The PDK used here is ASAP7 with modified .lib files: the timing, capacitance and power values were changed, while the .lef, .gds and wire RC files are unchanged. All results below are for the modified .lib, and differ from what the original PDK gives.

### config.mk
export PLATFORM = asap7
export DESIGN_NAME = keyboard_scanner
export DESIGN_NICKNAME = d
export VERILOG_FILES = /design/src/rtl/keyboard_scanner_pkg.sv /design/src/rtl/keyboard_scanner_key_debounce.sv /design/src/rtl/keyboard_scanner.sv
export SDC_FILE = /design/constraint.sdc
export NUM_CORES = 1
export LEC_CHECK = 0
export ABC_CLOCK_PERIOD_IN_PS = 260
export BC_NLDM_LIB_FILES = /design/modified/asap7sc7p5t_AO_RVT_FF_nldm_211120.lib /design/modified/asap7sc7p5t_INVBUF_RVT_FF_nldm_220122.lib /design/modified/asap7sc7p5t_OA_RVT_FF_nldm_211120.lib /design/modified/asap7sc7p5t_SIMPLE_RVT_FF_nldm_211120.lib /design/modified/asap7sc7p5t_SEQ_RVT_FF_nldm_220123.lib
export BUFFER_PORTS_ARGS = -buffer_cell BUFx2_ASAP7_75t_R
export CORE_UTILIZATION = 59
export CORNER = BC
export CTS_CLUSTER_SIZE = 16
export DETAILED_ROUTE_END_ITERATION = 8
export PLACE_DENSITY = 0.77
export SYNTH_ARGS = -nofsm -noshare
export SYNTH_HDL_FRONTEND = slang
export SYNTH_SLANG_ARGS = --single-unit
### constraint.sdc
# times in ps, capacitances in fF
create_clock -name clk -period 260 [get_ports clk]
set_input_delay 52 -clock clk [delete_from_list [all_inputs] [get_ports clk]]
set_output_delay 52 -clock clk [all_outputs]
set_load 3 [all_outputs]
### src/rtl/keyboard_scanner_pkg.sv
// Shared encodings for the keyboard scanner: selection policies, the "no note"
// value and the note-player FSM states.
package keyboard_pkg;

  localparam int unsigned SEL_EXCLUSIVE = 0;
  localparam int unsigned SEL_LOWEST    = 1;
  localparam int unsigned SEL_LAST      = 2;

  localparam int unsigned NOTE_NONE     = 0;

  typedef enum logic {
    ST_IDLE    = 1'b0,
    ST_PLAYING = 1'b1
  } state_t;

endpackage

### src/rtl/keyboard_scanner_key_debounce.sv
// One key: two-flop synchroniser followed by a stability counter that accepts
// a level change only after DEBOUNCE_CYCLES consecutive disagreeing cycles.
module key_debounce #(
  parameter int unsigned DEBOUNCE_CYCLES = 16
) (
  input  logic clk,
  input  logic rst,
  input  logic i_key,
  output logic o_key_db
);

  localparam int unsigned CNT_W = (DEBOUNCE_CYCLES > 1) ? $clog2(DEBOUNCE_CYCLES) : 1;
  localparam logic [CNT_W-1:0] CNT_LAST = CNT_W'(DEBOUNCE_CYCLES - 1);

  logic             r_meta;
  logic             r_sync;
  logic             r_db;
  logic [CNT_W-1:0] r_cnt;

  // Any sample matching the accepted level restarts the count.
  always_ff @(posedge clk) begin
    if (rst) begin
      r_meta <= 1'b0;
      r_sync <= 1'b0;
      r_db   <= 1'b0;
      r_cnt  <= '0;
    end else begin
      r_meta <= i_key;
      r_sync <= r_meta;
      if (r_sync != r_db) begin
        if (r_cnt == CNT_LAST) begin
          r_db  <= r_sync;
          r_cnt <= '0;
        end else begin
          r_cnt <= r_cnt + CNT_W'(1);
        end
      end else begin
        r_cnt <= '0;
      end
    end
  end

  assign o_key_db = r_db;

endmodule

### src/rtl/keyboard_scanner.sv
// Debounced N-key scanner: picks one note under the configured multi-key
// policy, honours sustain, and drives registered note/LED outputs and strobes.
module keyboard_scanner
  import keyboard_pkg::*;
#(
  parameter int unsigned N_KEYS          = 7,
  parameter int unsigned DEBOUNCE_CYCLES = 16,
  parameter int unsigned SEL_MODE        = SEL_EXCLUSIVE,
  parameter int unsigned NOTE_W          = $clog2(N_KEYS + 1)
) (
  input  logic              clk,
  input  logic              rst,
  input  logic [N_KEYS-1:0] key_in,
  input  logic              sustain,
  output logic [NOTE_W-1:0] note_out,
  output logic [N_KEYS-1:0] led_out,
  output logic              note_on,
  output logic              note_off
);

  localparam logic [NOTE_W-1:0] NONE = NOTE_W'(NOTE_NONE);

  function automatic logic [NOTE_W-1:0] f_lowest(input logic [N_KEYS-1:0] v);
    f_lowest = NONE;
    for (int i = int'(N_KEYS) - 1; i >= 0; i--) begin
      if (v[i]) f_lowest = NOTE_W'(i + 1);
    end
  endfunction

  function automatic logic [N_KEYS-1:0] f_onehot(input logic [NOTE_W-1:0] n);
    for (int i = 0; i < int'(N_KEYS); i++) begin
      f_onehot[i] = (n == NOTE_W'(i + 1));
    end
  endfunction

  logic [N_KEYS-1:0] w_key_db;
  logic [N_KEYS-1:0] w_rise;
  logic              w_last_held;
  logic [NOTE_W-1:0] w_sel_last;
  logic [NOTE_W-1:0] w_target;

  logic [N_KEYS-1:0] r_db_prev;
  logic [NOTE_W-1:0] r_last;

  state_t            r_state;
  state_t            w_state_nxt;
  logic [NOTE_W-1:0] w_note_nxt;
  logic              w_on_nxt;
  logic              w_off_nxt;

  logic [NOTE_W-1:0] r_note;
  logic [N_KEYS-1:0] r_led;
  logic              r_on;
  logic              r_off;

  for (genvar g = 0; g < int'(N_KEYS); g++) begin : g_key
    key_debounce #(
      .DEBOUNCE_CYCLES(DEBOUNCE_CYCLES)
    ) u_debounce (
      .clk     (clk),
      .rst     (rst),
      .i_key   (key_in[g]),
      .o_key_db(w_key_db[g])
    );
  end

  // Target note selection from the debounced vector.
  always_comb begin
    w_rise      = w_key_db & ~r_db_prev;
    w_last_held = |(w_key_db & f_onehot(r_last));
    w_sel_last  = NONE;
    if (|w_rise) begin
      w_sel_last = f_lowest(w_rise);
    end else if (w_last_held) begin
      w_sel_last = r_last;
    end else begin
      w_sel_last = f_lowest(w_key_db);
    end

    w_target = NONE;
    case (SEL_MODE)
      SEL_LOWEST: w_target = f_lowest(w_key_db);
      SEL_LAST:   w_target = w_sel_last;
      default: begin
        if ((w_key_db != '0) && ((w_key_db & (w_key_db - N_KEYS'(1))) == '0)) begin
          w_target = f_lowest(w_key_db);
        end
      end
    endcase
  end

  always_ff @(posedge clk) begin
    if (rst) begin
      r_db_prev <= '0;
      r_last    <= NONE;
    end else begin
      r_db_prev <= w_key_db;
      r_last    <= w_sel_last;
    end
  end

  always_ff @(posedge clk) begin
    if (rst) r_state <= ST_IDLE;
    else     r_state <= w_state_nxt;
  end

  always_comb begin
    w_state_nxt = r_state;
    case (r_state)
      ST_IDLE:    if (w_target != NONE) w_state_nxt = ST_PLAYING;
      ST_PLAYING: if ((w_target == NONE) && !sustain) w_state_nxt = ST_IDLE;
      default:    w_state_nxt = ST_IDLE;
    endcase
  end

  // A held (sustained) note is only ever replaced by a different selection.
  always_comb begin
    w_note_nxt = r_note;
    w_on_nxt   = 1'b0;
    w_off_nxt  = 1'b0;
    case (r_state)
      ST_IDLE: begin
        w_note_nxt = w_target;
        w_on_nxt   = (w_target != NONE);
      end
      ST_PLAYING: begin
        if (w_target != NONE) begin
          w_note_nxt = w_target;
          w_on_nxt   = (w_target != r_note);
        end else if (!sustain) begin
          w_note_nxt = NONE;
          w_off_nxt  = 1'b1;
        end
      end
      default: w_note_nxt = NONE;
    endcase
  end

  always_ff @(posedge clk) begin
    if (rst) begin
      r_note <= NONE;
      r_led  <= '0;
      r_on   <= 1'b0;
      r_off  <= 1'b0;
    end else begin
      r_note <= w_note_nxt;
      r_led  <= f_onehot(w_note_nxt);
      r_on   <= w_on_nxt;
      r_off  <= w_off_nxt;
    end
  end

  assign note_out = r_note;
  assign led_out  = r_led;
  assign note_on  = r_on;
  assign note_off = r_off;

endmodule
### asap7_excerpts/config.mk
# Excerpt of asap7/config.mk
# A value set with ?= is a default, which the design's own settings replace.
export DONT_USE_CELLS          = *x1p*_ASAP7* *xp*_ASAP7*
export DONT_USE_CELLS          += SDF* ICG*
export IO_PLACER_H             ?= M4
export IO_PLACER_V             ?= M5
export MIN_ROUTING_LAYER       ?= M2
export MIN_CLK_ROUTING_LAYER   ?= M4
export MAX_ROUTING_LAYER       ?= M7
### asap7_excerpts/tech.lef
# Excerpt of asap7/lef/asap7_tech_1x_201209.lef
LAYER M2
  TYPE ROUTING ;
  DIRECTION HORIZONTAL ;
  WIDTH 0.018 ;
  PITCH 0.045 0.036 ;
END M2
LAYER M3
  TYPE ROUTING ;
  DIRECTION VERTICAL ;
  PITCH 0.036 ;
  WIDTH 0.018 ;
END M3
LAYER M4
  TYPE ROUTING ;
  DIRECTION HORIZONTAL ;
  PITCH 0.048 ;
  WIDTH 0.024 ;
END M4
LAYER M5
  TYPE ROUTING ;
  DIRECTION VERTICAL ;
  PITCH 0.048 ;
  WIDTH 0.024 ;
END M5
LAYER M6
  TYPE ROUTING ;
  DIRECTION HORIZONTAL ;
  PITCH 0.064 ;
  WIDTH 0.032 ;
END M6
LAYER M7
  TYPE ROUTING ;
  DIRECTION VERTICAL ;
  PITCH 0.064 ;
  WIDTH 0.032 ;
  TYPE ROUTING ;
  DIRECTION VERTICAL ;
END M7
# Excerpt of asap7/lef/asap7sc7p5t_28_R_1x_220121a.lef
SITE asap7sc7p5t
  CLASS CORE ;
  SIZE 0.054 BY 0.270 ;
END asap7sc7p5t
### asap7_excerpts/setRC.tcl
# Excerpt of asap7/setRC.tcl
# kohm/um and fF/um, for estimates until the routed wires are extracted.
set_layer_rc -layer M2 -resistance 4.62311E-02 -capacitance 1.84542E-01
set_layer_rc -layer M3 -resistance 3.63251E-02 -capacitance 1.53955E-01
set_layer_rc -layer M4 -resistance 2.03083E-02 -capacitance 1.89434E-01
set_layer_rc -layer M5 -resistance 1.93005E-02 -capacitance 1.71593E-01
set_layer_rc -layer M6 -resistance 1.18619E-02 -capacitance 1.76146E-01
set_layer_rc -layer M7 -resistance 1.25311E-02 -capacitance 1.47030E-01
set_wire_rc -signal -resistance 3.23151E-02 -capacitance 1.73323E-01
set_wire_rc -clock -resistance 5.13971E-02 -capacitance 1.44549E-01
### asap7_excerpts/modified/cells.lib
/* modified .lib (not the original values) */
/* Excerpt of the modified library that the flow read. Cells: for some kinds of gate, the type with
   the most instances after synthesis of run 1. It also covers part of the worst setup path after
   layout of run 1. Some of that path's arcs have their delay table, with only the index points near
   the path's slews and loads. Where several tables fit an arc's edges, the slowest sets its delay;
   tables that set no delay on this path are left out. Further tables are examples, with their first
   few index points only. Units and nominal conditions, the same in each file, are given once.
   Everything else is left out. */
/* /design/modified/asap7sc7p5t_AO_RVT_FF_nldm_211120.lib (modified) */
library (asap7sc7p5t_AO_RVT_FF_nldm_211120) {
  delay_model : table_lookup;
  capacitive_load_unit (1,ff);
  leakage_power_unit : "1pW";
  time_unit : "1ps";
  voltage_unit : "1V";
  nom_voltage : 0.77;
  lu_table_template (delay_template_7x7_x1) {
    variable_1 : input_net_transition;
    variable_2 : total_output_net_capacitance;
  }
  cell (AO21x1_ASAP7_75t_R) {
    area : 0.08748;
    leakage_power () {
      value : 203.397;
    }
    pin (Y) {
      direction : output;
      function : "(A1 * A2) + (B)";
      max_capacitance : 46.08;
    }
    pin (A1) {
      direction : input;
      capacitance : 0.539407;
    }
    pin (A2) {
      direction : input;
      capacitance : 0.551731;
    }
    pin (B) {
      direction : input;
      capacitance : 0.551983;
    }
  }
  cell (AOI21x1_ASAP7_75t_R) {
    area : 0.11664;
    pin (Y) {
      direction : output;
      function : "(!A1 * !B) + (!A2 * !B)";
      max_capacitance : 23.04;
      timing () {
        related_pin : "B";
        timing_sense : negative_unate;
        timing_type : combinational;
        when : "(A1 * !A2)";
        cell_fall (delay_template_7x7_x1) {
          index_1 ("10, 20, 40");
          index_2 ("0.36, 0.72");
          values ( \
            "5.94638, 6.94284", \
            "7.41506, 8.74939", \
            "9.38058, 11.0935" \
          );
        }
      }
    }
    pin (A1) {
      direction : input;
      capacitance : 1.07862;
    }
    pin (A2) {
      direction : input;
      capacitance : 0.9481;
    }
    pin (B) {
      direction : input;
      capacitance : 1.08021;
    }
  }
}
/* /design/modified/asap7sc7p5t_INVBUF_RVT_FF_nldm_220122.lib (modified) */
library (asap7sc7p5t_INVBUF_RVT_FF_nldm_211120) {
  lu_table_template (delay_template_7x7_x1) {
    variable_1 : input_net_transition;
    variable_2 : total_output_net_capacitance;
  }
  cell (BUFx2_ASAP7_75t_R) {
    area : 0.0729;
    leakage_power () {
      value : 182.655;
    }
    pin (Y) {
      direction : output;
      function : "A";
      max_capacitance : 92.16;
      timing () {
        related_pin : "A";
        timing_sense : positive_unate;
        timing_type : combinational;
        cell_rise (delay_template_7x7_x1) {
          index_1 ("5, 10");
          index_2 ("1.44, 2.88, 5.76");
          values ( \
            "13.0897, 15.4487, 19.6318", \
            "14.6625, 17.0155, 21.2012" \
          );
        }
      }
    }
    pin (A) {
      direction : input;
      capacitance : 0.600124;
    }
  }
  cell (INVx1_ASAP7_75t_R) {
    area : 0.04374;
    leakage_power () {
      value : 63.6016;
    }
    pin (Y) {
      direction : output;
      function : "!A";
      max_capacitance : 46.08;
      timing () {
        related_pin : "A";
        timing_sense : negative_unate;
        timing_type : combinational;
        cell_rise (delay_template_7x7_x1) {
          index_1 ("5, 10, 20");
          index_2 ("0.72, 1.44");
          values ( \
            "4.47881, 6.18182", \
            "5.75337, 7.632", \
            "7.55712, 10.0525" \
          );
        }
      }
    }
    pin (A) {
      direction : input;
      capacitance : 0.676879;
    }
  }
}
/* /design/modified/asap7sc7p5t_OA_RVT_FF_nldm_211120.lib (modified) */
library (asap7sc7p5t_OA_RVT_FF_nldm_211120) {
  lu_table_template (delay_template_7x7_x1) {
    variable_1 : input_net_transition;
    variable_2 : total_output_net_capacitance;
  }
  cell (OAI21x1_ASAP7_75t_R) {
    area : 0.11664;
    leakage_power () {
      value : 132.783;
    }
    pin (Y) {
      direction : output;
      function : "(!A1 * !A2) + (!B)";
      max_capacitance : 46.08;
      timing () {
        related_pin : "A1";
        timing_sense : negative_unate;
        timing_type : combinational;
        cell_rise (delay_template_7x7_x1) {
          index_1 ("5, 10");
          index_2 ("0.72, 1.44");
          values ( \
            "5.87056, 7.34583", \
            "7.02973, 8.48186" \
          );
        }
      }
    }
    pin (A1) {
      direction : input;
      capacitance : 1.22682;
    }
    pin (A2) {
      direction : input;
      capacitance : 1.06813;
    }
    pin (B) {
      direction : input;
      capacitance : 1.3651;
    }
  }
}
/* /design/modified/asap7sc7p5t_SIMPLE_RVT_FF_nldm_211120.lib (modified) */
library (asap7sc7p5t_SIMPLE_RVT_FF_nldm_250407) {
  lu_table_template (delay_template_7x7) {
    variable_1 : input_net_transition;
    variable_2 : total_output_net_capacitance;
  }
  power_lut_template (power_template_7x7) {
    variable_1 : input_transition_time;
    variable_2 : total_output_net_capacitance;
  }
  cell (AND3x1_ASAP7_75t_R) {
    area : 0.08748;
    cell_leakage_power : 160.561;
    leakage_power () {
      value : 160.561;
    }
    pin (Y) {
      direction : output;
      function : "(A * B * C)";
      max_capacitance : 46.08;
      internal_power () {
        related_pin : "C";
        rise_power (power_template_7x7) {
          index_1 ("5, 10, 20");
          index_2 ("0.72, 1.44, 2.88");
          values ( \
            "0.257109, 0.264091, 0.272516", \
            "0.249527, 0.256434, 0.264886", \
            "0.242493, 0.247012, 0.254541" \
          );
        }
      }
    }
    pin (A) {
      direction : input;
      capacitance : 0.633722;
    }
    pin (B) {
      direction : input;
      capacitance : 0.594074;
    }
    pin (C) {
      direction : input;
      capacitance : 0.626054;
    }
  }
  cell (AND4x2_ASAP7_75t_R) {
    area : 0.11664;
    pin (Y) {
      direction : output;
      function : "(A * B * C * D)";
      max_capacitance : 92.16;
      timing () {
        related_pin : "D";
        timing_sense : positive_unate;
        timing_type : combinational;
        cell_rise (delay_template_7x7) {
          index_1 ("10, 20");
          index_2 ("1.44, 2.88");
          values ( \
            "28.7995, 32.3015", \
            "29.9203, 33.4182" \
          );
        }
      }
    }
    pin (A) {
      direction : input;
      capacitance : 0.637143;
    }
    pin (B) {
      direction : input;
      capacitance : 0.595233;
    }
    pin (C) {
      direction : input;
      capacitance : 0.593026;
    }
    pin (D) {
      direction : input;
      capacitance : 0.610225;
    }
  }
  cell (MAJx2_ASAP7_75t_R) {
    area : 0.13122;
    cell_leakage_power : 251.528;
    leakage_power () {
      value : 251.528;
    }
    pin (Y) {
      direction : output;
      function : "(A * B) + (A * C) + (B * C)";
      max_capacitance : 92.16;
      timing () {
        related_pin : "A";
        timing_sense : positive_unate;
        timing_type : combinational;
        cell_rise (delay_template_7x7) {
          index_1 ("5, 10");
          index_2 ("1.44, 2.88, 5.76");
          values ( \
            "14.2339, 16.4361, 20.2034", \
            "15.471, 17.6698, 21.4279" \
          );
        }
      }
    }
    pin (A) {
      direction : input;
      capacitance : 0.805309;
    }
    pin (B) {
      direction : input;
      capacitance : 1.52585;
    }
    pin (C) {
      direction : input;
      capacitance : 1.31401;
    }
  }
  cell (NAND2x1_ASAP7_75t_R) {
    area : 0.08748;
    cell_leakage_power : 89.818;
    leakage_power () {
      value : 89.818;
    }
    pin (Y) {
      direction : output;
      function : "(!A) + (!B)";
      max_capacitance : 46.08;
      timing () {
        related_pin : "A";
        timing_sense : negative_unate;
        timing_type : combinational;
        cell_rise (delay_template_7x7) {
          index_1 ("20, 40");
          index_2 ("5.76, 11.52");
          values ( \
            "20.897, 32.9412", \
            "26.4571, 38.5014" \
          );
        }
      }
    }
    pin (A) {
      direction : input;
      capacitance : 1.26241;
    }
    pin (B) {
      direction : input;
      capacitance : 1.26424;
    }
  }
  cell (NOR2x1_ASAP7_75t_R) {
    area : 0.08748;
    cell_leakage_power : 61.9284;
    leakage_power () {
      value : 61.9284;
    }
    pin (Y) {
      direction : output;
      function : "(!A * !B)";
      max_capacitance : 46.08;
      timing () {
        related_pin : "A";
        timing_sense : negative_unate;
        timing_type : combinational;
        cell_rise (delay_template_7x7) {
          index_1 ("5, 10");
          index_2 ("0.72, 1.44");
          values ( \
            "5.01103, 6.40619", \
            "5.91112, 7.35081" \
          );
        }
      }
    }
    pin (A) {
      direction : input;
      capacitance : 1.3618;
    }
    pin (B) {
      direction : input;
      capacitance : 1.38024;
    }
  }
  cell (OR2x2_ASAP7_75t_R) {
    area : 0.08748;
    cell_leakage_power : 170.878;
    leakage_power () {
      value : 170.878;
    }
    pin (Y) {
      direction : output;
      function : "(A) + (B)";
      max_capacitance : 92.16;
    }
    pin (A) {
      direction : input;
      capacitance : 0.602825;
    }
    pin (B) {
      direction : input;
      capacitance : 0.600644;
    }
  }
  cell (OR5x2_ASAP7_75t_R) {
    area : 0.13122;
    pin (Y) {
      direction : output;
      function : "(A) + (B) + (C) + (D) + (E)";
      max_capacitance : 92.16;
      timing () {
        related_pin : "D";
        timing_sense : positive_unate;
        timing_type : combinational;
        cell_fall (delay_template_7x7) {
          index_1 ("10, 20");
          index_2 ("1.44, 2.88, 5.76");
          values ( \
            "42.3527, 46.2264, 52.4049", \
            "44.1351, 48.0012, 54.1847" \
          );
        }
      }
    }
    pin (A) {
      direction : input;
      capacitance : 0.595626;
    }
    pin (B) {
      direction : input;
      capacitance : 0.54867;
    }
    pin (C) {
      direction : input;
      capacitance : 0.546582;
    }
    pin (D) {
      direction : input;
      capacitance : 0.546451;
    }
    pin (E) {
      direction : input;
      capacitance : 0.590523;
    }
  }
  cell (XOR2x2_ASAP7_75t_R) {
    area : 0.16038;
    cell_leakage_power : 276.01;
    leakage_power () {
      value : 276.01;
    }
    pin (Y) {
      direction : output;
      function : "(A * !B) + (!A * B)";
      max_capacitance : 92.16;
      timing () {
        related_pin : "A";
        timing_sense : non_unate;
        timing_type : combinational;
        cell_rise (delay_template_7x7) {
          index_1 ("5, 10, 20");
          index_2 ("1.44, 2.88");
          values ( \
            "15.2561, 16.9635", \
            "16.2252, 17.9353", \
            "17.9106, 19.6221" \
          );
        }
      }
      internal_power () {
        related_pin : "B";
        rise_power (power_template_7x7) {
          index_1 ("5, 10, 20");
          index_2 ("1.44, 2.88, 5.76");
          values ( \
            "0.866382, 0.875431, 0.89036", \
            "0.858178, 0.869055, 0.880869", \
            "0.853532, 0.863735, 0.876968" \
          );
        }
      }
    }
    pin (A) {
      direction : input;
      capacitance : 0.975909;
    }
    pin (B) {
      direction : input;
      capacitance : 1.06011;
    }
  }
}
/* /design/modified/asap7sc7p5t_SEQ_RVT_FF_nldm_220123.lib (modified) */
library (asap7sc7p5t_SEQ_RVT_FF_nldm_220123) {
  lu_table_template (delay_template_7x7) {
    variable_1 : input_net_transition;
    variable_2 : total_output_net_capacitance;
  }
  power_lut_template (passive_power_template_7x1) {
    variable_1 : input_transition_time;
  }
  cell (DFFHQNx1_ASAP7_75t_R) {
    area : 0.2916;
    leakage_power () {
      value : 242.624;
    }
    pin (QN) {
      direction : output;
      function : "IQN";
      max_capacitance : 46.08;
      timing () {
        related_pin : "CLK";
        timing_sense : non_unate;
        timing_type : rising_edge;
        cell_rise (delay_template_7x7) {
          index_1 ("20, 40");
          index_2 ("5.76, 11.52");
          values ( \
            "42.9574, 55.2443", \
            "45.8132, 58.1" \
          );
        }
      }
    }
    pin (CLK) {
      direction : input;
      capacitance : 0.579431;
      internal_power () {
        when : "(!D * !QN)";
        fall_power (passive_power_template_7x1) {
          index_1 ("5, 10, 20");
          values ( \
            "0.788333, 0.78197, 0.776306" \
          );
        }
      }
    }
    pin (D) {
      direction : input;
      capacitance : 0.689698;
    }
    ff (IQN,IQNN) {
      clocked_on : "CLK";
      next_state : "!D";
    }
  }
}
The following results are with the modified .lib, not the original.
# Word level (Yosys, flattened, before mapping)

Cells that the tools add are included.

Register bits: 62
Latch bits: 0
RAM bits: 0
Memory bits (read-only): 0
Input port bits: 10
Output and inout bits: 12
Logic and storage cells: 111
Memories kept: 0

Add/sub/neg operators: 8
Multipliers: 0
Divide/modulo/power cells: 0
$lt $le $gt $ge: 0
Equal/unequal tests: 22
Shift operators: 0
Muxes and demuxes: 17
Bitwise operators: 9
Reduce and logical (&&, ||, !) cells: 22

Operator list:

| kind                | count |
|---|---|
| $mux 3              | 10 |
| $add 4x1->4 const B | 7 |
| $eq 4x4->1 const B  | 7 |
| $reduce_or 3->1     | 8 |
| $reduce_and 2->1    | 7 |
| $eq 3x3->1 const B  | 4 |
| $not 1->1           | 8 |
| $and 7x7->7         | 1 |
| $logic_not 7->1     | 1 |
| $ne 1x1->1          | 7 |
| $reduce_bool 7->1   | 1 |
| $sub 7x1->7 const B | 1 |
| $eq 3x2->1 const B  | 2 |
| $pmux 3 s2          | 1 |
| $mux 1              | 4 |
| $pmux 1 s2          | 2 |
| $eq 3x1->1 const B  | 1 |
| $logic_not 3->1     | 1 |
| $ne 3x3->1          | 1 |
| $reduce_bool 3->1   | 1 |
| $logic_and 1x1->1   | 2 |
| $logic_not 1->1     | 1 |

# Longest topological paths before layout

Gate-level depths: netlist of run 1.

Word-level depth: 12
Depth in mapped cells: 7
Mapped depth without buffers: 6

# By module

From an unflattened synthesis of run 1, not the netlist that was laid out.

Cell total of the unflattened synthesis: 269
Area, all modules: 37.223 um2

By module, submodules not included:

| module           | times used | cells an instance | area each (um2) | sequential area each (um2) |
|---|---|---|---|---|
| key_debounce     | 7          | 25                | 3.718           | 2.041 |
| keyboard_scanner | 1          | 94                | 11.197          | 3.791 |

# Worst setup path before layout of run 1

No wires, ideal clock.

Path kind: register -> register
Start: register g_key[3].u_debounce.r_db
End: register r_led[0] (netlist: led_out[0])
Setup time: 11.9 ps
Arrival time: 195.7 ps
Data required time: 248.1 ps
Path slack: 52.4 ps
Stages on the path, launching flop included: 8
Path buffers: 1
Clock period less this slack: 207.6 ps
Cells stage by stage: DFFHQNx1 BUFx6f AND4x2 AND3x1 NOR3x2 NAND2x1 AO22x2 AND4x2

Word-level cells in the longest chain between the ends: 9
Elaborated cells between the ends (all ways): 14
Those cells by class: add/sub (1); eq/ne (1); mux (7); bitwise (1); reduce/logical (4)

RTL lines:

| element                                            | line                                | RTL |
|---|---|---|
| from (decl)                                        | keyboard_scanner_key_debounce.sv:17 | `logic r_db;` |
| from (signal assigned)                             | keyboard_scanner_key_debounce.sv:32 | `r_db <= r_sync;` |
| $sub 7x1->7 / $mux 3 (equally long branches)       | --                                  |  |
| $and 7x7->7 / $mux 3 (equally long branches)       | --                                  |  |
| $logic_not 7->1 / $mux 3 (equally long branches)   | --                                  |  |
| $logic_and 1x1->1 / $mux 3 (equally long branches) | --                                  |  |
| $mux 3 *                                           | keyboard_scanner.sv:85              | `if ((w_key_db != '0) && ((w_key_db & (w_key_db - N_KEYS'(1))) == '0)) begin` |
| $reduce_bool 3->1                                  | keyboard_scanner.sv:127             | `if (w_target != NONE) begin` |
| $mux 3                                             | keyboard_scanner.sv:127             |  |
| $pmux 3 s2 *                                       | keyboard_scanner.sv:121             | `case (r_state)` |
| $eq 3x1->1 *                                       | keyboard_scanner.sv:32              | `f_onehot[i] = (n == NOTE_W'(i + 1));` |
| to (signal assigned)                               | keyboard_scanner.sv:147             | `r_led <= f_onehot(w_note_nxt);` |
| to (decl)                                          | keyboard_scanner.sv:52              | `logic [N_KEYS-1:0] r_led;` |

Mark *: on every way between the ends. The rest lies on a longest branch, timed or not.
A chain may end at the register's enable or synchronous reset.

# Worst setup path in the final report of run 1

Start: register g_key[3].u_debounce.r_db
End: register r_led[2] (netlist: led_out[2])

Word-level cells in the longest chain between the ends: 9
Elaborated cells between the ends (all ways): 14
Those cells by class: add/sub (1); eq/ne (1); mux (7); bitwise (1); reduce/logical (4)

RTL lines:

| element                                            | line |
|---|---|
| $sub 7x1->7 / $mux 3 (equally long branches)       | -- |
| $and 7x7->7 / $mux 3 (equally long branches)       | -- |
| $logic_not 7->1 / $mux 3 (equally long branches)   | -- |
| $logic_and 1x1->1 / $mux 3 (equally long branches) | -- |
| $mux 3 *                                           | keyboard_scanner.sv:85 |
| $reduce_bool 3->1                                  | keyboard_scanner.sv:127 |
| $mux 3                                             | keyboard_scanner.sv:127 |
| $pmux 3 s2 *                                       | keyboard_scanner.sv:121 |
| $eq 3x2->1 *                                       | keyboard_scanner.sv:32 |

Marks and branches as above.

# Use of the excerpt's cells after synthesis of run 1

Cells by type:

| library cell     | count | area (um2) |
|---|---|---|
| DFFHQNx1         | 62    | 18.079 |
| AND3x1           | 36    | 3.149 |
| INVx1            | 27    | 1.181 |
| NAND2x1          | 17    | 1.487 |
| XOR2x2           | 14    | 2.245 |
| OAI21x1          | 9     | 1.050 |
| NOR2x1           | 8     | 0.700 |
| OR2x2            | 8     | 0.700 |
| AO21x1           | 7     | 0.612 |
| BUFx2            | 6     | 0.437 |
| AND4x2           | 5     | 0.583 |
| AOI21x1          | 3     | 0.350 |
| MAJx2            | 1     | 0.131 |
| OR5x2            | 1     | 0.131 |
| other types (20) | 56    | 6.488 |
| total            | 260   | 37.325 |

# Slew, load and delay along the final worst setup path of run 1

Loads are pin plus wire capacitance. Wire resistance can move a delay away from a plain table lookup.

Path kind: register -> register
Launch clock arrival: 47.1 ps

Arcs:

| library cell | arc     | transitions | input wire delay (ps) | input slew (ps) | fanout | load (fF) | arc delay (ps) |
|---|---|---|---|---|---|---|---|
| DFFHQNx1     | CLK->QN | rise->rise  | 0.0                   | 27.4            | 7      | 7.63      | 47.8 |
| AND3x4       | B->Y    | rise->rise  | 0.4                   | 41.9            | 3      | 2.82      | 28.7 |
| AOI21x1      | B->Y    | rise->fall  | 0.3                   | 11.6            | 1      | 0.62      | 6.9 |
| OR5x2        | D->Y    | fall->fall  | 0.0                   | 14.0            | 4      | 4.83      | 50.8 |
| NAND2x1      | A->Y    | fall->rise  | 0.6                   | 26.5            | 7      | 5.84      | 22.5 |
| AO22x2       | A1->Y   | rise->rise  | 0.9                   | 34.0            | 5      | 3.74      | 27.3 |
| AND4x2       | D->Y    | rise->rise  | 0.3                   | 17.5            | 1      | 0.78      | 28.0 |

Arrival time: 261.8 ps
Data required time: 300.3 ps
Path slack: 38.5 ps

The following results are with the modified .lib, not the original.
==> results of run 1 <==
## registers in the layout, summed over array words and instances, names as in the netlist
name                       flops
note_out                       3
g_key.u_debounce.o_key_db      7
g_key.u_debounce.r_sync        7
note_on                        1
g_key.u_debounce.r_meta        7
led_out                        7
note_off                       1
g_key.u_debounce.r_cnt        28
r_state                        1
## layout make-up
class | count | share of cell area [%]
flip-flops and latches | 62 | 44.10
multi-input cells | 161 | 41.64
repair buffers | 23 | 4.161
well taps | 58 | 4.125
inverters | 27 | 2.881
clock buffers | 10 | 1.885
clock inverters | 6 | 1.209
## synthesized netlist by cell type, types with 5 or more instances
cell,count,area (µm²)
AND2x2,19,1.662
AND3x1,36,3.149
AND4x2,5,0.5832
AO21x1,7,0.6124
BUFx2,6,0.4374
DFFHQNx1,62,18.08
INVx1,27,1.181
NAND2x1,17,1.487
NOR2x1,8,0.6998
OA211x2,7,0.8165
OAI21x1,9,1.050
OR2x2,8,0.6998
OR3x1,8,0.6998
XOR2x2,14,2.245
## cells by family after synthesis
family | synth area share [%]
AO/OA/AOI/OAI | 11.76
flip-flops | 48.44
XOR/XNOR | 6.445
buffers and inverters | 5.820
AND/OR/NAND/NOR | 27.19
adder cells (fa/ha/maj) | 0.3516
## power groups by stage
| stage | clock network [mW] | logic, mW | registers (mW) |
|---|---|---|---|
| 6_report | 0.220 | 0.0188 | 0.394 |
| 5_1_grt | 0.234 | 0.0198 | 0.395 |
| 4_1_cts | 0.222 | 0.0190 | 0.394 |
| 3_5_place_dp | 0 | 0.0190 | 0.410 |
| 3_3_place_gp | 0 | 0.0188 | 0.410 |
| 2_1_floorplan | 0 | 0.0149 | 0.409 |
## layer usage
metal	global-route usage, %	wire (µm)	vias to the layer above	part of all wire [%]
M4	2.854	34	26	7.1
M1	-	-	912	-
M5	3.365	20	0	4.2
M3	11.75	220	82	46
M7	0	0	-	0
M6	0	0	0	0
M2	14.61	204	1149	43
## stage by stage
step / util (%) / area [µm²] / hold WS [ps] / power [mW] / std cells
2_1_floorplan: - / 37.32 / 25.27 / 0.4241 / 260
3_3_place_gp: 64.36 / 39.73 / 25.32 / 0.4283 / 331
3_5_place_dp: 64.36 / 39.73 / 25.44 / 0.4286 / 331
6_report: 66.41 / 41.00 / 17.04 / 0.6329 / 347
5_1_grt: 66.41 / 41.00 / 12.95 / 0.6487 / 347
4_1_cts: 66.41 / 41.00 / 16.14 / 0.6348 / 347
## cell usage in the layout (no fill, tap or decap), drive strengths merged, types with 2 or more instances in the layout
master	count
AND2	19
AND3	37
AND4	6
AO21	8
AOI21	3
BUF	33
DFFHQN	62
INV	33
NAND2	17
NAND3	2
NOR2	8
OA21	3
OA211	7
OAI21	9
OR2	8
OR3	8
XOR2	14
## worst min-delay path by stage
stage	from	endpoint	slack, ps
2_1_floorplan	g_key[0].u_debounce.r_meta	g_key[0].u_debounce.r_sync	25
3_3_place_gp	g_key[2].u_debounce.r_meta	g_key[2].u_debounce.r_sync	25
3_5_place_dp	g_key[3].u_debounce.r_meta	g_key[3].u_debounce.r_sync	25
4_1_cts	key_in[1]	g_key[1].u_debounce.r_meta	16
5_1_grt	key_in[1]	g_key[1].u_debounce.r_meta	13
6_report	key_in[1]	g_key[1].u_debounce.r_meta	17
## critical path: stages (launching register included)
cell and delay, ps:
DFFHQNx1 48, AND3x4 29, AOI21x1 7, OR5x2 51, NAND2x1 23, AO22x2 27, AND4x2 28
==> results.toml, run 1 <==
[logic_synthesis]
ys_ff_latch = 62
synth_ff_type = "DFFHQNx1"
synth.cell_area_um2 = 37.33
syn-num-nets = 270
async_reset_ff_share_pct = 0
syn_area_per_cell_um2 = 0.1436
synth.distinct_cells = 34
synth_cells = 260
yosys_warnings = 1
synth-seq-area-share_pct = 48.44

[cells_and_area]
multiInputGateArea_um2 = 17.07
drive_above_1_share_pct = 36.33
syn2layout_area_growth_pct = 9.843
antenna_cells = 0
ff_latch_area_um2 = 18.08
nets = 294
num-fill-cells = 319

[critical_path]
worstPathRequired_ps = 300
r2r_start = "g_key[3].u_debounce.o_key_db"
rr_endpoint = "led_out[2]"
arrival_ps = 262
endpoint = "led_out[2]"
reg2reg_slack_ps = 39
critPathCaptureType = "flip-flop"
worstSetupPathType = "flip-flop to flip-flop"
crit_fanout = 7
worstSetupStartpointType = "flip-flop"
startpoint = "g_key[3].u_debounce.o_key_db"
reg2regPathDepth = 6

[floorplan]
die-area_um2 = 99.06
core_area_um2 = 61.73
pin_count = 22
die_height_um = 9.953
die_w_um = 9.953
rows = 29
start_util_pct = 60.46

[cts]
clkSlewWorstSetupHoldPaths_ps = 28
cts_tree = "done"
cts_max_level = 3
cts-root-buf = "BUFx2"
insertion_delay_ps = 48
cts_sinks = 62
cts_buffers = 9
ctsLongestPathBuffers = 2
cts_resized = 0
cts_setup_buffers = 0
postCtsHoldBufs = 0

[timing]
finalHoldViolCount = 0
post-route-period-util_pct = 85.19
fin_tns_setup_ps = 0
setup_viol = 0
fin_skew_ps = 4.486
tightest_slew_ps = 51.25
fmax_mhz = 4515
relSlewSlack_pct = 83.98
min_period_ps = 221.5
rsz0062_at_grt = "false"
fin_ws_ps = 38.51
final-max-slew-violation-count = 0

[placed_design]
port-buffer-count = 21
post-place-ws_ps = 40.22
globalplace.congestion = 0.5092
hpwl_um = 359.5

[pwr]
leakagePower_nw = 47.35
sw_frac_of_total_pct = 26.17
p_seq_share_pct = 62.3
p_comb_share_pct = 3.0
cellPowerDensity_nw_per_um2 = 15440
clkPwrFrac_pct = 34.8
p_int_mw = 0.4673
vdd_drop_max_v = 0.003400
power_switching_mw = 0.1656

[grt]
grt_max_degree = 25
grt-ovfl-total = 0
grt_usage_pct = 6.593
grt_pass1_wl_um = 836
grt_pass1_vias = 2053

[detailed_routing]
drt-initial-drc-count = 32
dr.pass1.iters = 2
routedWlPerCell_um = 1.383
num_vias = 2169
drt_wl_total_um = 480
drc = 0
postRouteAntennaNets = 0
vias_per_cell = 6.251

[status]
status = "completed"

[hold_path]
whs_path_depth = 2
hp-class = "primary input to flip-flop"

[run]
max_cap_viol_count = 0
Power figures use the tool's default switching activity.
==> run 2: changes to the inputs <==
--- a/config.mk
+++ b/config.mk
@@ -8,11 +8,11 @@
 export ABC_CLOCK_PERIOD_IN_PS = 260
 export BC_NLDM_LIB_FILES = /design/modified/asap7sc7p5t_AO_RVT_FF_nldm_211120.lib /design/modified/asap7sc7p5t_INVBUF_RVT_FF_nldm_220122.lib /design/modified/asap7sc7p5t_OA_RVT_FF_nldm_211120.lib /design/modified/asap7sc7p5t_SIMPLE_RVT_FF_nldm_211120.lib /design/modified/asap7sc7p5t_SEQ_RVT_FF_nldm_220123.lib
 export BUFFER_PORTS_ARGS = -buffer_cell BUFx2_ASAP7_75t_R
-export CORE_UTILIZATION = 59
+export CORE_UTILIZATION = 35
 export CORNER = BC
 export CTS_CLUSTER_SIZE = 16
 export DETAILED_ROUTE_END_ITERATION = 8
-export PLACE_DENSITY = 0.77
+export PLACE_DENSITY = 0.56
 export SYNTH_ARGS = -nofsm -noshare
 export SYNTH_HDL_FRONTEND = slang
 export SYNTH_SLANG_ARGS = --single-unit
The following results are with the modified .lib, not the original.
==> results.toml, run 2 (same netlist as run 1, synthesis figures left out) <==
[detailed_routing]
dr.pass1.iters = 4
drt_wl_total_um = 503
routedWlPerCell_um = 1.386
drc = 0
vias_per_cell = 5.799
drt-initial-drc-count = 37
postRouteAntennaNets = 0
num_vias = 2105

[cts]
postCtsHoldBufs = 0
cts_setup_buffers = 0
cts_max_level = 3
cts_buffers = 9
cts_resized = 0
cts_sinks = 62
clkSlewWorstSetupHoldPaths_ps = 26
cts_tree = "done"
cts-root-buf = "BUFx2"
insertion_delay_ps = 48
ctsLongestPathBuffers = 2

[cells_and_area]
fin_cells = 363
mostFrequentLayoutCells = "62 x DFFHQNx1, 36 x AND3x1, 32 x BUFx2"
final_util_pct = 40.48
ff_latch_area_um2 = 18.08
drive_above_1_share_pct = 36.33
multiInputGateArea_um2 = 17.07
nets = 294
mostFrequentLayoutCell = "DFFHQNx1"
largest_reg_flops = 28
syn2layout_area_growth_pct = 11.17
num-fill-cells = 504
antenna_cells = 0
stdcell_area_um2 = 41.49
regMostFlops = "g_key.u_debounce.r_cnt"

[hold_path]
hp-class = "primary input to flip-flop"

[timing]
fmax_mhz = 4485
setup_viol = 0
finalHoldViolCount = 0
fin_ws_ps = 37.06
min_period_ps = 222.9
post-route-period-util_pct = 85.75
tightest_slew_ps = 54.85
relSlewSlack_pct = 82.86
rsz0062_at_grt = "false"
fin_tns_setup_ps = 0
final-max-slew-violation-count = 0
hold_ws_ps = 17.64
fin_skew_ps = 3.592

[placed_design]
hpwl_um = 370.1
port-buffer-count = 21
placed_cell_area_um2 = 40.20
dp_cells = 347
globalplace.congestion = 0.4947
post-place-ws_ps = 38.62

[critical_path]
slowest_delay_ps = 51
reg2reg_slack_ps = 37
worstSetupStartpointType = "flip-flop"
slowest_stage = "OR5x2"
worstPathRequired_ps = 301
worst-path-buf-inv = 0
crit_family = "simple AND/OR/NAND/NOR gates"
crit_chain = "AND3x4, AOI21x1, OR5x2, NAND2x1, AO22x2, AND4x2"
crit_fanout = 7
critPathCaptureType = "flip-flop"
worstSetupPathType = "flip-flop to flip-flop"
arrival_ps = 264

[grt]
grt_usage_pct = 4.630
grt_pass1_vias = 2126
grt-ovfl-total = 0
grt_max_degree = 27
grt_pass1_wl_um = 892

[floorplan]
rows = 37
start_util_pct = 36.42
die-area_um2 = 151.9
core_area_um2 = 102.5
die_height_um = 12.33
pin_count = 22
die_w_um = 12.33

[run]
max_cap_viol_count = 0

[status]
status = "completed"

[pwr]
leakagePower_nw = 47.40
cellPowerDensity_nw_per_um2 = 15350
vdd_drop_max_v = 0.002670
totalPowerFinal_mw = 0.6371
-- run 2: per-layer routing --
| layer | vias up | part of all wire, % | wire [µm] | GRT usage, % |
|---|---|---|---|---|
| M7 | - | 0 | 0 | 0 |
| M6 | 0 | 0 | 0 | 0 |
| M5 | 0 | 4.0 | 20 | 2.351 |
| M4 | 25 | 6.4 | 32 | 2.592 |
| M3 | 54 | 45 | 226 | 8.011 |
| M2 | 1114 | 45 | 224 | 10.12 |
| M1 | 912 | - | - | - |
-- run 2: layout make-up --
type                       instances  area share (%)
sequential                        62           43.57
multi-input combinational        161           41.15
tap                               74           5.200
timing repair buffer              23           4.111
inverter                          27           2.846
clock buffer                      13           2.495
clock inverter                     3          0.6325
-- run 2: report_power, final --
group          leakage [nW]  switching, mW  internal (mW)
clock network          1.75          0.143         0.0808
registers              16.4        0.00399          0.390
logic                  29.3        0.00997        0.00894
total                  47.4          0.157          0.480
-- run 2: worst paths after layout --
check                               start                         end  cells after the start
max          g_key[3].u_debounce.o_key_db                  led_out[0]                      6
min                             key_in[1]  g_key[1].u_debounce.r_meta                      2
max reg2reg  g_key[3].u_debounce.o_key_db                  led_out[0]                      6
min reg2reg    g_key[2].u_debounce.r_meta  g_key[2].u_debounce.r_sync                      1
==> run 3: changes to the inputs <==
--- a/config.mk
+++ b/config.mk
@@ -10,6 +10,7 @@
 export BUFFER_PORTS_ARGS = -buffer_cell BUFx2_ASAP7_75t_R
 export CORE_UTILIZATION = 35
 export CORNER = BC
+export CTS_BUF_LIST = BUFx8_ASAP7_75t_R
 export CTS_CLUSTER_SIZE = 16
 export DETAILED_ROUTE_END_ITERATION = 8
 export PLACE_DENSITY = 0.56
==> constraint.sdc (replaced) <==
# times in ps, capacitances in fF
create_clock -name clk -period 260 [get_ports clk]
set_input_delay 52 -clock clk [delete_from_list [all_inputs] [get_ports clk]]
set_output_delay 52 -clock clk [all_outputs]
set_load 0.5 [all_outputs]
The following results are with the modified .lib, not the original.
==> results.toml, run 3 (same netlist as run 1, synthesis figures left out) <==
[status]
status = "completed"

[critical_path]
crit_fanout = 7
slowest_delay_ps = 51
arrival_ps = 255
critPathCaptureType = "flip-flop"
worstPathRequired_ps = 295
worstSetupStartpointType = "flip-flop"
startpoint = "g_key[3].u_debounce.o_key_db"
slowest_stage = "OR5x2"
crit_chain = "AND3x4, AOI21x1, OR5x2, NAND2x1, AO22x2, AND4x2"
worstSetupPathType = "flip-flop to flip-flop"
r2r_start = "g_key[3].u_debounce.o_key_db"

[timing]
rsz0062_at_grt = "false"
fmax_mhz = 4548
finalHoldViolCount = 0
fin_skew_ps = 2.043
relSlewSlack_pct = 82.63
tightest_slew_ps = 55.59
post-route-period-util_pct = 84.56
setup_viol = 0
final-max-slew-violation-count = 0
min_period_ps = 219.9
fin_tns_setup_ps = 0

[cells_and_area]
syn2layout_area_growth_pct = 13.16
drive_above_1_share_pct = 35.64
antenna_cells = 0
regMostFlops = "g_key.u_debounce.r_cnt"
num-fill-cells = 501
nets = 294
largest_reg_flops = 28
mostFrequentLayoutCells = "62 x DFFHQNx1, 36 x AND3x1, 29 x INVx1"
mostFrequentLayoutCell = "DFFHQNx1"

[pwr]
power_switching_mw = 0.1655
p_comb_share_pct = 2.6
sw_frac_of_total_pct = 22.52
clkPwrFrac_pct = 43.3
totalPowerFinal_mw = 0.7350
cellPowerDensity_nw_per_um2 = 17400
leakagePower_nw = 49.10
p_int_mw = 0.5694
p_seq_share_pct = 54.1
vdd_drop_max_v = 0.003577

[grt]
m2_usage_pct = 10.10
use_m4_pct = 2.830
grt_pass1_wl_um = 893
grt-ovfl-total = 0
grt_pass1_vias = 2123
grt_usage_pct = 4.635
grt_util_m3_pct = 8.113
grt_max_degree = 27
grt.busiest_layer = "M2"

[detailed_routing]
num_vias = 2095
vias_per_cell = 5.771
drt-initial-drc-count = 38
drt_wl_total_um = 506
postRouteAntennaNets = 0
dr.pass1.iters = 3
drc = 0
routedWlPerCell_um = 1.394

[cts]
cts_resized = 0
cts_setup_buffers = 0
ctsLongestPathBuffers = 2
clkSlewWorstSetupHoldPaths_ps = 12
cts-root-buf = "BUFx8"
postCtsHoldBufs = 0
cts_buffers = 9
cts_tree = "done"
cts_sinks = 62
cts_max_level = 3
insertion_delay_ps = 41

[floorplan]
rows = 37
die_height_um = 12.33
start_util_pct = 36.42
pin_count = 22
die-area_um2 = 151.9
core_area_um2 = 102.5
die_w_um = 12.33

[placed_design]
hpwl_um = 370.1
globalplace.congestion = 0.4947
port-buffer-count = 21

[run]
max_cap_viol_count = 0

[hold_path]
hp-start = "g_key[4].u_debounce.r_meta"
hp-class = "flip-flop to flip-flop"
[run 3: cell count changes in the layout (fill, tap and decap cells not counted)]
cell | before | now
INVx2 | 0 | 2
BUFx2 | 32 | 21
INVx1 | 27 | 29
BUFx4f | 2 | 0
BUFx8 | 0 | 9
[run 3: power by group through the flow]
| stage | Combinational (mW) | Sequential [mW] | Clock (mW) |
|---|---|---|---|
| after floorplan | 0.0149 | 0.409 | 0 |
| after global placement | 0.0191 | 0.410 | 0 |
| after detailed placement | 0.0191 | 0.410 | 0 |
| after CTS | 0.0192 | 0.398 | 0.322 |
| after global routing | 0.0202 | 0.398 | 0.335 |
| final | 0.0189 | 0.398 | 0.318 |
[run 3: cell type report]
class / count / area [µm²] / share of cell area (%)
sequential: 62 / 18.08 / 42.80
tap: 74 / 2.158 / 5.109
clock buffer: 9 / 1.575 / 3.728
multi-input combinational: 161 / 17.07 / 40.42
timing repair buffer: 23 / 1.706 / 4.039
inverter: 27 / 1.181 / 2.796
clock inverter: 7 / 0.4666 / 1.105
[run 3: per-layer routing]
metal,up-vias,routed length [µm]
M2,1114,225
M3,46,231
M1,912,-
M4,23,30
M6,0,0
M7,-,0
M5,0,19
[run 3: final timing paths]
check	end	slack, ps	depth (start not counted)
hold reg to reg	g_key[4].u_debounce.r_sync	24	1
setup / recovery	led_out[0]	40	6
setup reg to reg	led_out[0]	40	6
hold / removal	g_key[4].u_debounce.r_sync	24	1
[run 3: per-stage QoR]
| stage | utilization [%] | hold WS, ps | setup slack, ps | area [µm²] | std cells |
|---|---|---|---|---|---|
| 2_1_floorplan | - | 25.27 | 52.41 | 37.32 | 260 |
| 3_3_place_gp | 39.22 | 25.41 | 40.29 | 40.20 | 347 |
| 3_5_place_dp | 39.22 | 25.77 | 38.62 | 40.20 | 347 |
| 4_1_cts | 41.21 | 24.45 | 41.09 | 42.24 | 363 |
| 5_1_grt | 41.21 | 23.35 | 34.61 | 42.24 | 363 |
| 6_report | 41.21 | 23.85 | 40.14 | 42.24 | 363 |
[run 3: critical path: cells and delay by family (launching register included)]
kind            cells  cell delay, ps
simple gates        4             131
flops               1              46
compound gates      2              34
